## src/rtl/pipe_stage_chain.sv

```systemverilog
// Generic DEPTH-stage register chain with ready/valid backpressure, bubble collapse,
// per-stage flush and occupancy count. Define PIPE_PERF_CNT_EN for stall/flush counters.

module pipe_stage #(
  parameter int WIDTH = 32
) (
  input  logic             clk,
  input  logic             rst,
  input  logic             ld,
  input  logic             flush,
  input  logic             src_valid,
  input  logic [WIDTH-1:0] src_data,
  output logic             valid_nxt,
  output logic             valid,
  output logic [WIDTH-1:0] data
);
  // Flush wins over both load and hold; a flushed stage keeps its stale data.
  assign valid_nxt = flush ? 1'b0 : (ld ? src_valid : valid);

  always_ff @(posedge clk) begin
    if (rst) begin
      valid <= 1'b0;
      data  <= '0;
    end else begin
      valid <= valid_nxt;
      if (ld && src_valid) data <= src_data;
    end
  end
endmodule

module pipe_stage_chain #(
  parameter int WIDTH = 32,
  parameter int DEPTH = 4,
  parameter int OCC_W = $clog2(DEPTH+1)
) (
  input  logic             clk,
  input  logic             rst,
  input  logic             in_valid,
  input  logic [WIDTH-1:0] in_data,
  output logic             in_ready,
  output logic             out_valid,
  output logic [WIDTH-1:0] out_data,
  input  logic             out_ready,
  input  logic [DEPTH-1:0] flush_mask,
`ifdef PIPE_PERF_CNT_EN
  output logic [31:0]      stall_cnt,
  output logic [31:0]      flush_cnt,
`endif
  output logic [OCC_W-1:0] occupancy
);
  logic [DEPTH-1:0]            vld_pipe;
  logic [DEPTH-1:0]            vld_nxt;
  logic [DEPTH-1:0]            src_vld;
  logic [DEPTH:0]              rdy;
  logic [DEPTH-1:0][WIDTH-1:0] data_pipe;
  logic [DEPTH-1:0][WIDTH-1:0] src_data;
  logic [OCC_W-1:0]            occ_nxt;

  assign rdy[DEPTH] = out_ready;
  assign in_ready   = rdy[0];
  assign out_valid  = vld_pipe[DEPTH-1];
  assign out_data   = data_pipe[DEPTH-1];

  for (genvar i = 0; i < DEPTH; i++) begin : g_stage
    // An empty stage always accepts, which is what closes bubbles under stall.
    assign rdy[i] = !vld_pipe[i] | rdy[i+1];
    if (i == 0) begin : g_head
      assign src_vld[i]  = in_valid;
      assign src_data[i] = in_data;
    end else begin : g_body
      assign src_vld[i]  = vld_pipe[i-1];
      assign src_data[i] = data_pipe[i-1];
    end
    pipe_stage #(.WIDTH(WIDTH)) u_stage (
      .clk       (clk),
      .rst       (rst),
      .ld        (rdy[i]),
      .flush     (flush_mask[i]),
      .src_valid (src_vld[i]),
      .src_data  (src_data[i]),
      .valid_nxt (vld_nxt[i]),
      .valid     (vld_pipe[i]),
      .data      (data_pipe[i])
    );
  end

  always_comb begin
    occ_nxt = '0;
    for (int i = 0; i < DEPTH; i++) occ_nxt = occ_nxt + OCC_W'(vld_nxt[i]);
  end

  always_ff @(posedge clk) begin
    if (rst) occupancy <= '0;
    else     occupancy <= occ_nxt;
  end

`ifdef PIPE_PERF_CNT_EN
  logic [31:0] flush_inc;
  logic [32:0] flush_sum;

  // A kill is any stage with flush set that holds, or is about to receive, a valid item.
  always_comb begin
    flush_inc = '0;
    for (int i = 0; i < DEPTH; i++)
      flush_inc = flush_inc + 32'(flush_mask[i] & (vld_pipe[i] | (rdy[i] & src_vld[i])));
  end
  assign flush_sum = {1'b0, flush_cnt} + {1'b0, flush_inc};

  always_ff @(posedge clk) begin
    if (rst) begin
      stall_cnt <= '0;
      flush_cnt <= '0;
    end else begin
      if (in_valid && !in_ready && stall_cnt != 32'hFFFF_FFFF) stall_cnt <= stall_cnt + 32'd1;
      flush_cnt <= flush_sum[32] ? 32'hFFFF_FFFF : flush_sum[31:0];
    end
  end
`endif
endmodule

```

## config.mk

```make
export PLATFORM = asap7
export DESIGN_NAME = pipe_stage_chain
export DESIGN_NICKNAME = d
export VERILOG_FILES = /design/src/rtl/pipe_stage_chain.sv
export SDC_FILE = /design/constraint.sdc
export NUM_CORES = 1
export LEC_CHECK = 0
export BUFFER_PORTS_ARGS = -buffer_cell BUFx4_ASAP7_75t_R
export CELL_PAD_IN_SITES_DETAIL_PLACEMENT = 1
export CELL_PAD_IN_SITES_GLOBAL_PLACEMENT = 2
export CORE_MARGIN = 1.2
export CORE_UTILIZATION = 35
export CORNER = TC
export DETAILED_ROUTE_END_ITERATION = 7
export MAX_ROUTING_LAYER = M5
export PLACE_DENSITY = 0.75
export RECOVER_POWER = 25
export REMOVE_ABC_BUFFERS = 1
export SLEW_MARGIN = 10
export SYNTH_ARGS = -nofsm -noshare
export SYNTH_HDL_FRONTEND = slang
export SYNTH_SLANG_ARGS = --single-unit
export TNS_END_PERCENT = 100
```

## constraint.sdc

```tcl
# times in ps, capacitances in fF
create_clock -name clk -period 390 [get_ports clk]
set_input_delay 97.5 -clock clk [delete_from_list [all_inputs] [get_ports clk]]
set_output_delay 97.5 -clock clk [all_outputs]
set_load 2 [all_outputs]
```

==> flow_metrics.tcl, run 1 <==
set metrics [dict create \
    fp.dieH_microns 17.8 \
    die_x_microns 17.8 \
    place_congestion 0.570 \
    m3_length_microns 680 \
    ys_seq_elements 135 \
    cts_tree "done" \
    yosysWarnings 1 \
    cts.sinks 135 \
    slew_headroom_pct 56.1 \
    grt_max_degree 74 \
    p_seq_share_pct 49.0 \
    grt_pass1_vias 5040 \
    p_sw_w 0.000188 \
    reg2reg_depth 6 \
    multi_input_area_sq_um 30.3 \
    synth-main-ff-cell "DFFHQNx1" \
    slew_violations 0 \
    nFillCells 1377 \
    outcome "completed" \
    grt_pass1_wl_microns 2510 \
    maxCapViolCount 0 \
    final.min_clock_period_ps 374 \
    synth_top_area_cell "DFFHQNx1" \
    dp_hpwl_microns 1060 \
    clkPwrFrac_pct 43.1 \
    die-area_sq_um 317 \
    avgRoutedWirePerCell_microns 1.94 \
    postSynthCellCount 643 \
    track_usage_pct 7.87 \
    cp_data_required_time_ps 293 \
    avgSynthCellArea_sq_um 0.129 \
    clock-skew-final_ps 5.26 \
    syn-cell-area_sq_um 83.2 \
    seqCellArea_sq_um 39.4 \
    rsz0062_at_grt "no" \
    initial_utilization_pct 35.9 \
    worstReg2RegEnd "g_stage[2].u_stage.data[10]" \
    routed_wl_microns 1530 \
    finalHoldViolations 0 \
    diodes 0 \
    ant_nets 0 \
    worst-path-max-fanout 34 \
    synth.top_cell.area_share_pct 47.3 \
    ios 77 \
    mostFrequentLayoutCell "INVx1" \
    intPower_w 0.000702 \
    start_kind "flip-flop" \
    crit_end "in_ready" \
    htree_levels 4 \
    synth-async-reset-ratio_pct 0 \
    drt_iter0_drc 156 \
    setup_viol 0 \
    grt_overflow 0 \
    synth_cell_types 25 \
    via_per_inst 6.51 \
    cts-root-buf "BUFx4" \
    drt-m2-wl_microns 712 \
    swShare_pct 21.1 \
    crit_type "reg2out" \
    clock_path_buffers 2 \
    portBuffers 76 \
    peakVddDrop_uv 2970 \
    core_area_sq_um 232 \
    cellLeakagePower_nw 90.3 \
    tightest_slew_ps 140 \
    clk_pin_slew_ps 14 \
    fin_nets 707 \
    mostFrequentLayoutCells "138 x INVx1, 134 x DFFHQNx1, 108 x OA211x2, 77 x AO21x1, 76 x BUFx4" \
    worstSetupEndpointType "output port" \
    hp-class "in2reg" \
    cts_buffers 17 \
    drc 0 \
    regToRegStartpoint "g_stage[2].u_stage.valid" \
    powerDensity_nw_per_um2 9580 \
    drtPass1Iterations 4 \
    fin_hold_ws_ps 44.1 \
    rows 56 \
    dr_wl_m4_microns 68 \
    final_layout_size_suffix_gt1_share_pct 35.4 \
    synth_seq_area_share_pct 47.3 \
    finalSetupTns_ps 0 \
    finalCritPeriodShare_pct 96.0 \
    crit_path_start "g_stage[0].u_stage.valid" \
    arrival_ps 277 \
    fmax_mhz 2670 \
    synthTopCellsByArea "DFFHQNx1 47%, OA211x2 15%, AO21x1 8.1%" \
    reg2reg_slack_ps 34 \
    clk_latency_ps 83 \
    area_growth_syn_to_layout_pct 11.7 \
    p_comb_share_pct 7.9 \
    vias 5132 \
]
flip-flops by register name, indices dropped and copies added, names as in the netlist:
| register | count |
|---|---|
| g_stage.u_stage.valid | 4 |
| g_stage.u_stage.data | 128 |
| occupancy | 3 |
power groups by stage:
| stage | Clock [W] | Combinational, W | Sequential, W |
|---|---|---|---|
| after global placement | 0 | 0.0000699 | 0.000448 |
| after CTS | 0.000387 | 0.0000711 | 0.000436 |
| after detailed placement | 0 | 0.0000707 | 0.000448 |
| final | 0.000383 | 0.0000704 | 0.000436 |
| after global routing | 0.000401 | 0.0000746 | 0.000436 |
| after floorplan | 0 | 0.0000478 | 0.000447 |
layer usage:
| layer | GRT usage, % | vias to the layer above | share of wire (%) |
|---|---|---|---|
| M1 | - | 2161 | - |
| M2 | 14.7 | 2729 | 47 |
| M3 | 10.8 | 176 | 44 |
| M4 | 1.88 | 66 | 4.4 |
| M5 | 2.47 | 0 | 4.4 |
| M6 | - | 0 | 0 |
| M7 | - | - | 0 |
repair_timing:
action,4_1_cts,5_1_grt
resized for setup,5,0
setup buffers,1,1
endpoints found under the setup margin,1,1
hold buffers,0,0
critical path: stages, from the launching register on:
cell and delay, ps:
DFFHQNx1 60, OR5x1 56, BUFx6f 35, BUFx4 38
cells in the mapped netlist, types with 2 or more instances:
master    count
AND3x1       20
AOI21x1       3
OA211x2     108
NAND2x2       2
DFFHQNx1    135
OR5x1         2
NOR2x1        3
AOI211x1     21
OA21x2        2
INVx1       139
AND2x4        2
OR3x1        33
OR4x1         2
NAND2x1       2
BUFx3        11
BUFx6f       10
AO21x1       77
BUFx2        64
cells by family after synthesis:
| family | after synthesis | synth area share (%) |
|---|---|---|
| buf+inv | 226 | 16.3 |
| compound gates | 212 | 28.5 |
| simple gates | 69 | 7.66 |
| fa+ha+maj | 1 | 0.245 |
| flops | 135 | 47.3 |
final cells by class:
type,count,area share (%)
repair buffers,91,9.84
clock inverters,1,0.0785
multi-input cells,282,32.6
well taps,112,3.52
flip-flops and latches,135,42.4
inverters,139,6.56
clock buffers,28,5.01
per-stage QoR:
step	power (W)	instances	setup slack, ps	utilization (%)	area (sq um)
after detailed placement	0.000519	757	10.6	37.9	88.0
after global routing	0.000912	788	4.77	40.0	92.9
after global placement	0.000518	757	12.8	37.9	88.0
after CTS	0.000894	787	6.84	40.1	92.9
final	0.000889	788	15.7	40.0	92.9
after floorplan	0.000495	556	-112	-	75.7
how the worst min path moves through the flow:
stage	startpoint	to	slack, ps	cells after the start
floorplan	g_stage[2].u_stage.data[11]	g_stage[2].u_stage.data[11]	56	1
global placement	g_stage[2].u_stage.data[20]	g_stage[2].u_stage.data[20]	58	1
detailed placement	g_stage[2].u_stage.data[13]	g_stage[2].u_stage.data[13]	58	1
CTS	flush_mask[3]	g_stage[3].u_stage.valid	41	3
global route	flush_mask[3]	g_stage[3].u_stage.valid	40	3
finish	flush_mask[3]	g_stage[3].u_stage.valid	44	3
No activity file was read; power rests on OpenSTA's default activity.
==> run 2, diff against run 1 <==
- BUFFER_PORTS_ARGS: -buffer_cell BUFx4_ASAP7_75t_R -> -buffer_cell BUFx2_ASAP7_75t_R
- CAP_MARGIN: unset -> 20
- PLACE_DENSITY: 0.75 -> unset
- PLACE_DENSITY_LB_ADDON: unset -> 0.25
==> flow_metrics.tcl, run 2 (same netlist as run 1, synthesis figures left out) <==
set metrics [dict create \
    cts_tree "done" \
    drc 0 \
    p_sw_w 0.000188 \
    holdBufCountCts 0 \
    cts_buffers 17 \
    via_per_inst 6.44 \
    start_kind "flip-flop" \
    grt_pass1_wl_microns 2530 \
    drt-m2-wl_microns 765 \
    die-area_sq_um 317 \
    clk_latency_ps 83 \
    layoutNonFillerInstCount 792 \
    swShare_pct 20.6 \
    clkPwrFrac_pct 44.7 \
    cts.sinks 135 \
    worstReg2RegEnd "g_stage[2].u_stage.data[8]" \
    cp_top_family "buffers and inverters" \
    grt_max_degree 45 \
    rows 56 \
    worstSetupEndpointType "output port" \
    p_seq_share_pct 48.0 \
    clock-skew-final_ps 5.76 \
    powerDensity_nw_per_um2 9940 \
    fp.dieH_microns 17.8 \
    portBuffers 76 \
    largestRegisters "g_stage.u_stage.data x128, g_stage.u_stage.valid x4, occupancy x3" \
    reg2reg_slack_ps 46 \
    drt_iter0_drc 157 \
    ios 77 \
    cp_data_required_time_ps 293 \
    max_stage_delay_ps 64 \
    arrival_ps 279 \
    area_growth_syn_to_layout_pct 9.98 \
    drtPass1Iterations 4 \
    largest_reg_flops 128 \
    final_layout_size_suffix_gt1_share_pct 35.7 \
    regMostFlops "g_stage.u_stage.data" \
    intPower_w 0.000721 \
    fin_nets 711 \
    mostFrequentLayoutCells "138 x INVx1, 134 x DFFHQNx1, 108 x OA211x2, 84 x BUFx2, 77 x AO21x1" \
    diodes 0 \
    die_x_microns 17.8 \
    mostFrequentLayoutCell "INVx1" \
    routed_wl_microns 1560 \
    finalCritPeriodShare_pct 96.5 \
    peakVddDrop_uv 2450 \
    initial_utilization_pct 35.9 \
    multi_input_area_sq_um 30.3 \
    regToRegStartpoint "g_stage[3].u_stage.valid" \
    place_congestion 0.573 \
    crit_type "reg2out" \
    slew_headroom_pct 61.3 \
    finalHoldViolations 0 \
    dpl_cell_area_sq_um 86.0 \
    worst-path-max-fanout 34 \
    rsz0062_at_grt "no" \
    avgRoutedWirePerCell_microns 1.97 \
    worst-path-buf-inv 2 \
    dp.cells 758 \
    track_usage_pct 7.95 \
    worst_path_max_delay_cell "DFFHQNx1" \
    nFillCells 1388 \
    clk_pin_slew_ps 14 \
    core_area_sq_um 232 \
    clock_path_buffers 2 \
    dp_hpwl_microns 1090 \
    finalSetupTns_ps 0 \
    grt_pass1_vias 5003 \
    hold_depth 3 \
    cellLeakagePower_nw 86.5 \
    min_to "g_stage[3].u_stage.valid" \
    reg2reg_depth 6 \
    min-delay-start "flush_mask[3]" \
    outcome "completed" \
    slew_violations 0 \
    cts-root-buf "BUFx4" \
    tightest_slew_ps 124 \
    vias 5097 \
    fmax_mhz 2660 \
    seqCellArea_sq_um 39.4 \
    grt_overflow 0 \
    ant_nets 0 \
    final.min_clock_period_ps 376 \
    m3_length_microns 682 \
    cp_cell_sequence "OR5x1, BUFx6f, BUFx2" \
    p_comb_share_pct 7.3 \
    htree_levels 4 \
    fin_area_sq_um 91.5 \
    dr_wl_m4_microns 61 \
    maxCapViolCount 0 \
    setup_viol 0 \
    hp-class "in2reg" \
]
-- run 2: worst max path at each step --
| stage | start | cells past startpoint | to | slack [ps] |
|---|---|---|---|---|
| global route | g_stage[2].u_stage.valid | 3 | in_ready | 1 |
| detailed placement | out_ready | 7 | occupancy[1] | 27 |
| global placement | out_ready | 7 | occupancy[1] | 32 |
| finish | g_stage[2].u_stage.valid | 3 | in_ready | 14 |
| floorplan | g_stage[2].u_stage.valid | 5 | occupancy[1] | -112 |
| CTS | g_stage[3].u_stage.valid | 3 | in_ready | 2 |
-- run 2: stage by stage --
step	hold WS (ps)	utilization, %	power (W)	setup WS (ps)
global route	39.6	39.4	0.000933	1.22
finish	44.6	39.4	0.000909	13.7
detailed placement	58.6	37.1	0.000515	26.7
global placement	58.6	37.1	0.000514	32.4
floorplan	55.8	-	0.000495	-112
CTS	41.7	39.3	0.000916	1.65
-- run 2: routing by layer --
layer,track usage [%],part of all wire (%)
M2,15.3,49
M3,10.7,44
M4,1.84,3.9
M5,2.19,3.1
M6,-,0
M7,-,0
-- run 2: power by group through the flow --
stage	registers (W)	clock network (W)	logic (W)
2_1_floorplan	0.000447	0	0.0000478
3_3_place_gp	0.000448	0	0.0000664
3_5_place_dp	0.000448	0	0.0000670
4_1_cts	0.000436	0.000412	0.0000672
5_1_grt	0.000436	0.000426	0.0000712
6_report	0.000436	0.000406	0.0000667
-- run 2: repair_timing --
item | in CTS | in global routing
setup buffers | 0 | 5
setup endpoints to repair | 0 | 1
resized for setup | 0 | 1
-- run 2: area by class of cell --
cell class	count	area share, %
flip-flops and latches	135	43.1
multi-input cells	282	33.1
repair buffers	95	8.13
inverters	139	6.66
clock buffers	29	5.50
well taps	112	3.57
-- run 2: worst reg2reg max path: stages, from the launching register on --
cell and delay, ps:
DFFHQNx2 67, BUFx2 32, OR3x2 37, BUFx2 53
NAND2x1 60, BUFx10 44, OA211x2 39
==> run 3, diff against run 2 <==
- CORE_ASPECT_RATIO: unset -> 2
==> flow_metrics.tcl, run 3 (same netlist as run 1, synthesis figures left out) <==
set metrics [dict create \
    dp.cells 807 \
    avgRoutedWirePerCell_microns 1.71 \
    dpl_cell_area_sq_um 87.4 \
    place_congestion 0.560 \
    rows 80 \
    drtPass1Iterations 4 \
    mostFrequentLayoutCell "INVx1" \
    finalCritPeriodShare_pct 95.8 \
    fp.dieH_microns 24.2 \
    final.min_clock_period_ps 374 \
    path_depth 3 \
    clock-skew-final_ps 7.64 \
    worst-path-max-fanout 34 \
    start_kind "flip-flop" \
    cp_cell_sequence "OR5x1, BUFx6f, BUFx2" \
    portBuffers 76 \
    cp_top_family "flip-flops" \
    largest_reg_flops 128 \
    fmax_mhz 2680 \
    initial_utilization_pct 35.5 \
    die-area_sq_um 322 \
    tightest_slew_ps 157 \
    multi_input_area_sq_um 30.3 \
    arrival_ps 276 \
    drc 0 \
    final_layout_size_suffix_gt1_share_pct 35.5 \
    outcome "completed" \
    seqCellArea_sq_um 39.4 \
    crit_type "reg2out" \
    cellLeakagePower_nw 92.7 \
    grt_pass1_wl_microns 2410 \
    worst_path_max_delay_cell "DFFHQNx1" \
    mostFrequentLayoutCells "138 x INVx1, 135 x DFFHQNx1, 108 x OA211x2, 79 x BUFx2, 77 x AO21x1" \
    layoutNonFillerInstCount 839 \
    cts_buffers 17 \
    peakVddDrop_uv 7630 \
    slew_violations 0 \
    dp_hpwl_microns 1070 \
    cts-root-buf "BUFx8" \
    area_growth_syn_to_layout_pct 16.3 \
    max_stage_delay_ps 73 \
    crit_path_start "g_stage[3].u_stage.valid" \
    holdBufCountCts 0 \
    track_usage_pct 7.43 \
    cts_setup_buffers 0 \
    ant_nets 0 \
    nFillCells 1412 \
    cts_resized 0 \
    hp-class "in2reg" \
    worst-path-buf-inv 2 \
    reg2reg_depth 6 \
    grt_overflow 0 \
    fin_ws_ps 16.5 \
    worstReg2RegEnd "occupancy[1]" \
    grt_pass1_vias 5082 \
    grt_max_degree 63 \
    core_area_sq_um 234 \
    vias 4956 \
    htree_levels 4 \
    diodes 0 \
    worstSetupEndpointType "output port" \
    slew_headroom_pct 50.9 \
    regMostFlops "g_stage.u_stage.data" \
    drt_iter0_drc 112 \
    finalHoldViolations 0 \
    reg2reg_slack_ps 84 \
    clk_pin_slew_ps 12 \
    fin_area_sq_um 96.7 \
    cts.sinks 135 \
    rsz0062_at_grt "no" \
    maxCapViolCount 0 \
    clk_latency_ps 79 \
    regToRegStartpoint "g_stage[3].u_stage.valid" \
    dpl_worst_slack_ps 25.5 \
    p_total_w 0.00120 \
    die_x_microns 13.3 \
    largestRegisters "g_stage.u_stage.data x128, g_stage.u_stage.valid x4, occupancy x3" \
    via_per_inst 5.91 \
    ios 77 \
    powerDensity_nw_per_um2 12400 \
    setup_viol 0 \
    crit_end "in_ready" \
    clock_path_buffers 2 \
    cts_tree "done" \
    fin_nets 707 \
    cp_data_required_time_ps 293 \
    routed_wl_microns 1440 \
]
-- run 3: cell count changes in the layout (fill, tap and decap cells not counted), sizes merged --
cell  delta
BUF      -3
INV      +2
-- run 3: power by group --
group / switching [W] / total, W / internal (W)
Combinational: 0.0000304 / 0.0000656 / 0.0000351
Clock: 0.000190 / 0.000697 / 0.000507
Sequential: 0.00000548 / 0.000437 / 0.000432
Total: 0.000226 / 0.00120 / 0.000974
-- run 3: worst min-delay path by stage --
| stage | start | to | slack, ps | cells after the start |
|---|---|---|---|---|
| detailed placement | g_stage[2].u_stage.data[17] | g_stage[2].u_stage.data[17] | 59 | 1 |
| global placement | g_stage[2].u_stage.data[26] | g_stage[2].u_stage.data[26] | 59 | 1 |
| global route | flush_mask[3] | g_stage[3].u_stage.valid | 44 | 3 |
| CTS | flush_mask[3] | g_stage[3].u_stage.valid | 46 | 3 |
| finish | flush_mask[3] | g_stage[3].u_stage.valid | 47 | 3 |
| floorplan | g_stage[2].u_stage.data[11] | g_stage[2].u_stage.data[11] | 56 | 1 |
-- run 3: worst register-to-register path, stage delays in order (launching register included) --
cell and delay, ps:
DFFHQNx1 73, OR5x1 59, AOI21x1 27, FAx1 50
BUFx3 28, OR5x1 44, NAND2x1 13
-- run 3: area by class of cell --
class | count | area share (%)
clock buffers | 30 | 9.50
repair buffers | 91 | 7.22
clock inverters | 2 | 0.151
flip-flops and latches | 135 | 40.7
inverters | 139 | 6.30
well taps | 160 | 4.83
multi-input cells | 282 | 31.3
-- run 3: through the flow --
step                      TNS [ps]  hold WS (ps)  utilization (%)
final                            0          47.0             41.2
after global routing             0          44.3             41.2
after CTS                        0          45.9             41.3
after detailed placement         0          58.9             37.3
after global placement           0          58.5             37.3
after floorplan              -3649          55.8                -
-- run 3: metal layers --
metal	track usage [%]	wire [microns]	part of all wire [%]	vias to the layer above
M7	-	0	0	-
M1	-	-	-	2163
M5	2.17	54	3.8	0
M3	11.5	702	49	135
M2	12.1	608	42	2619
M4	2.08	69	4.8	39
M6	-	0	0	0
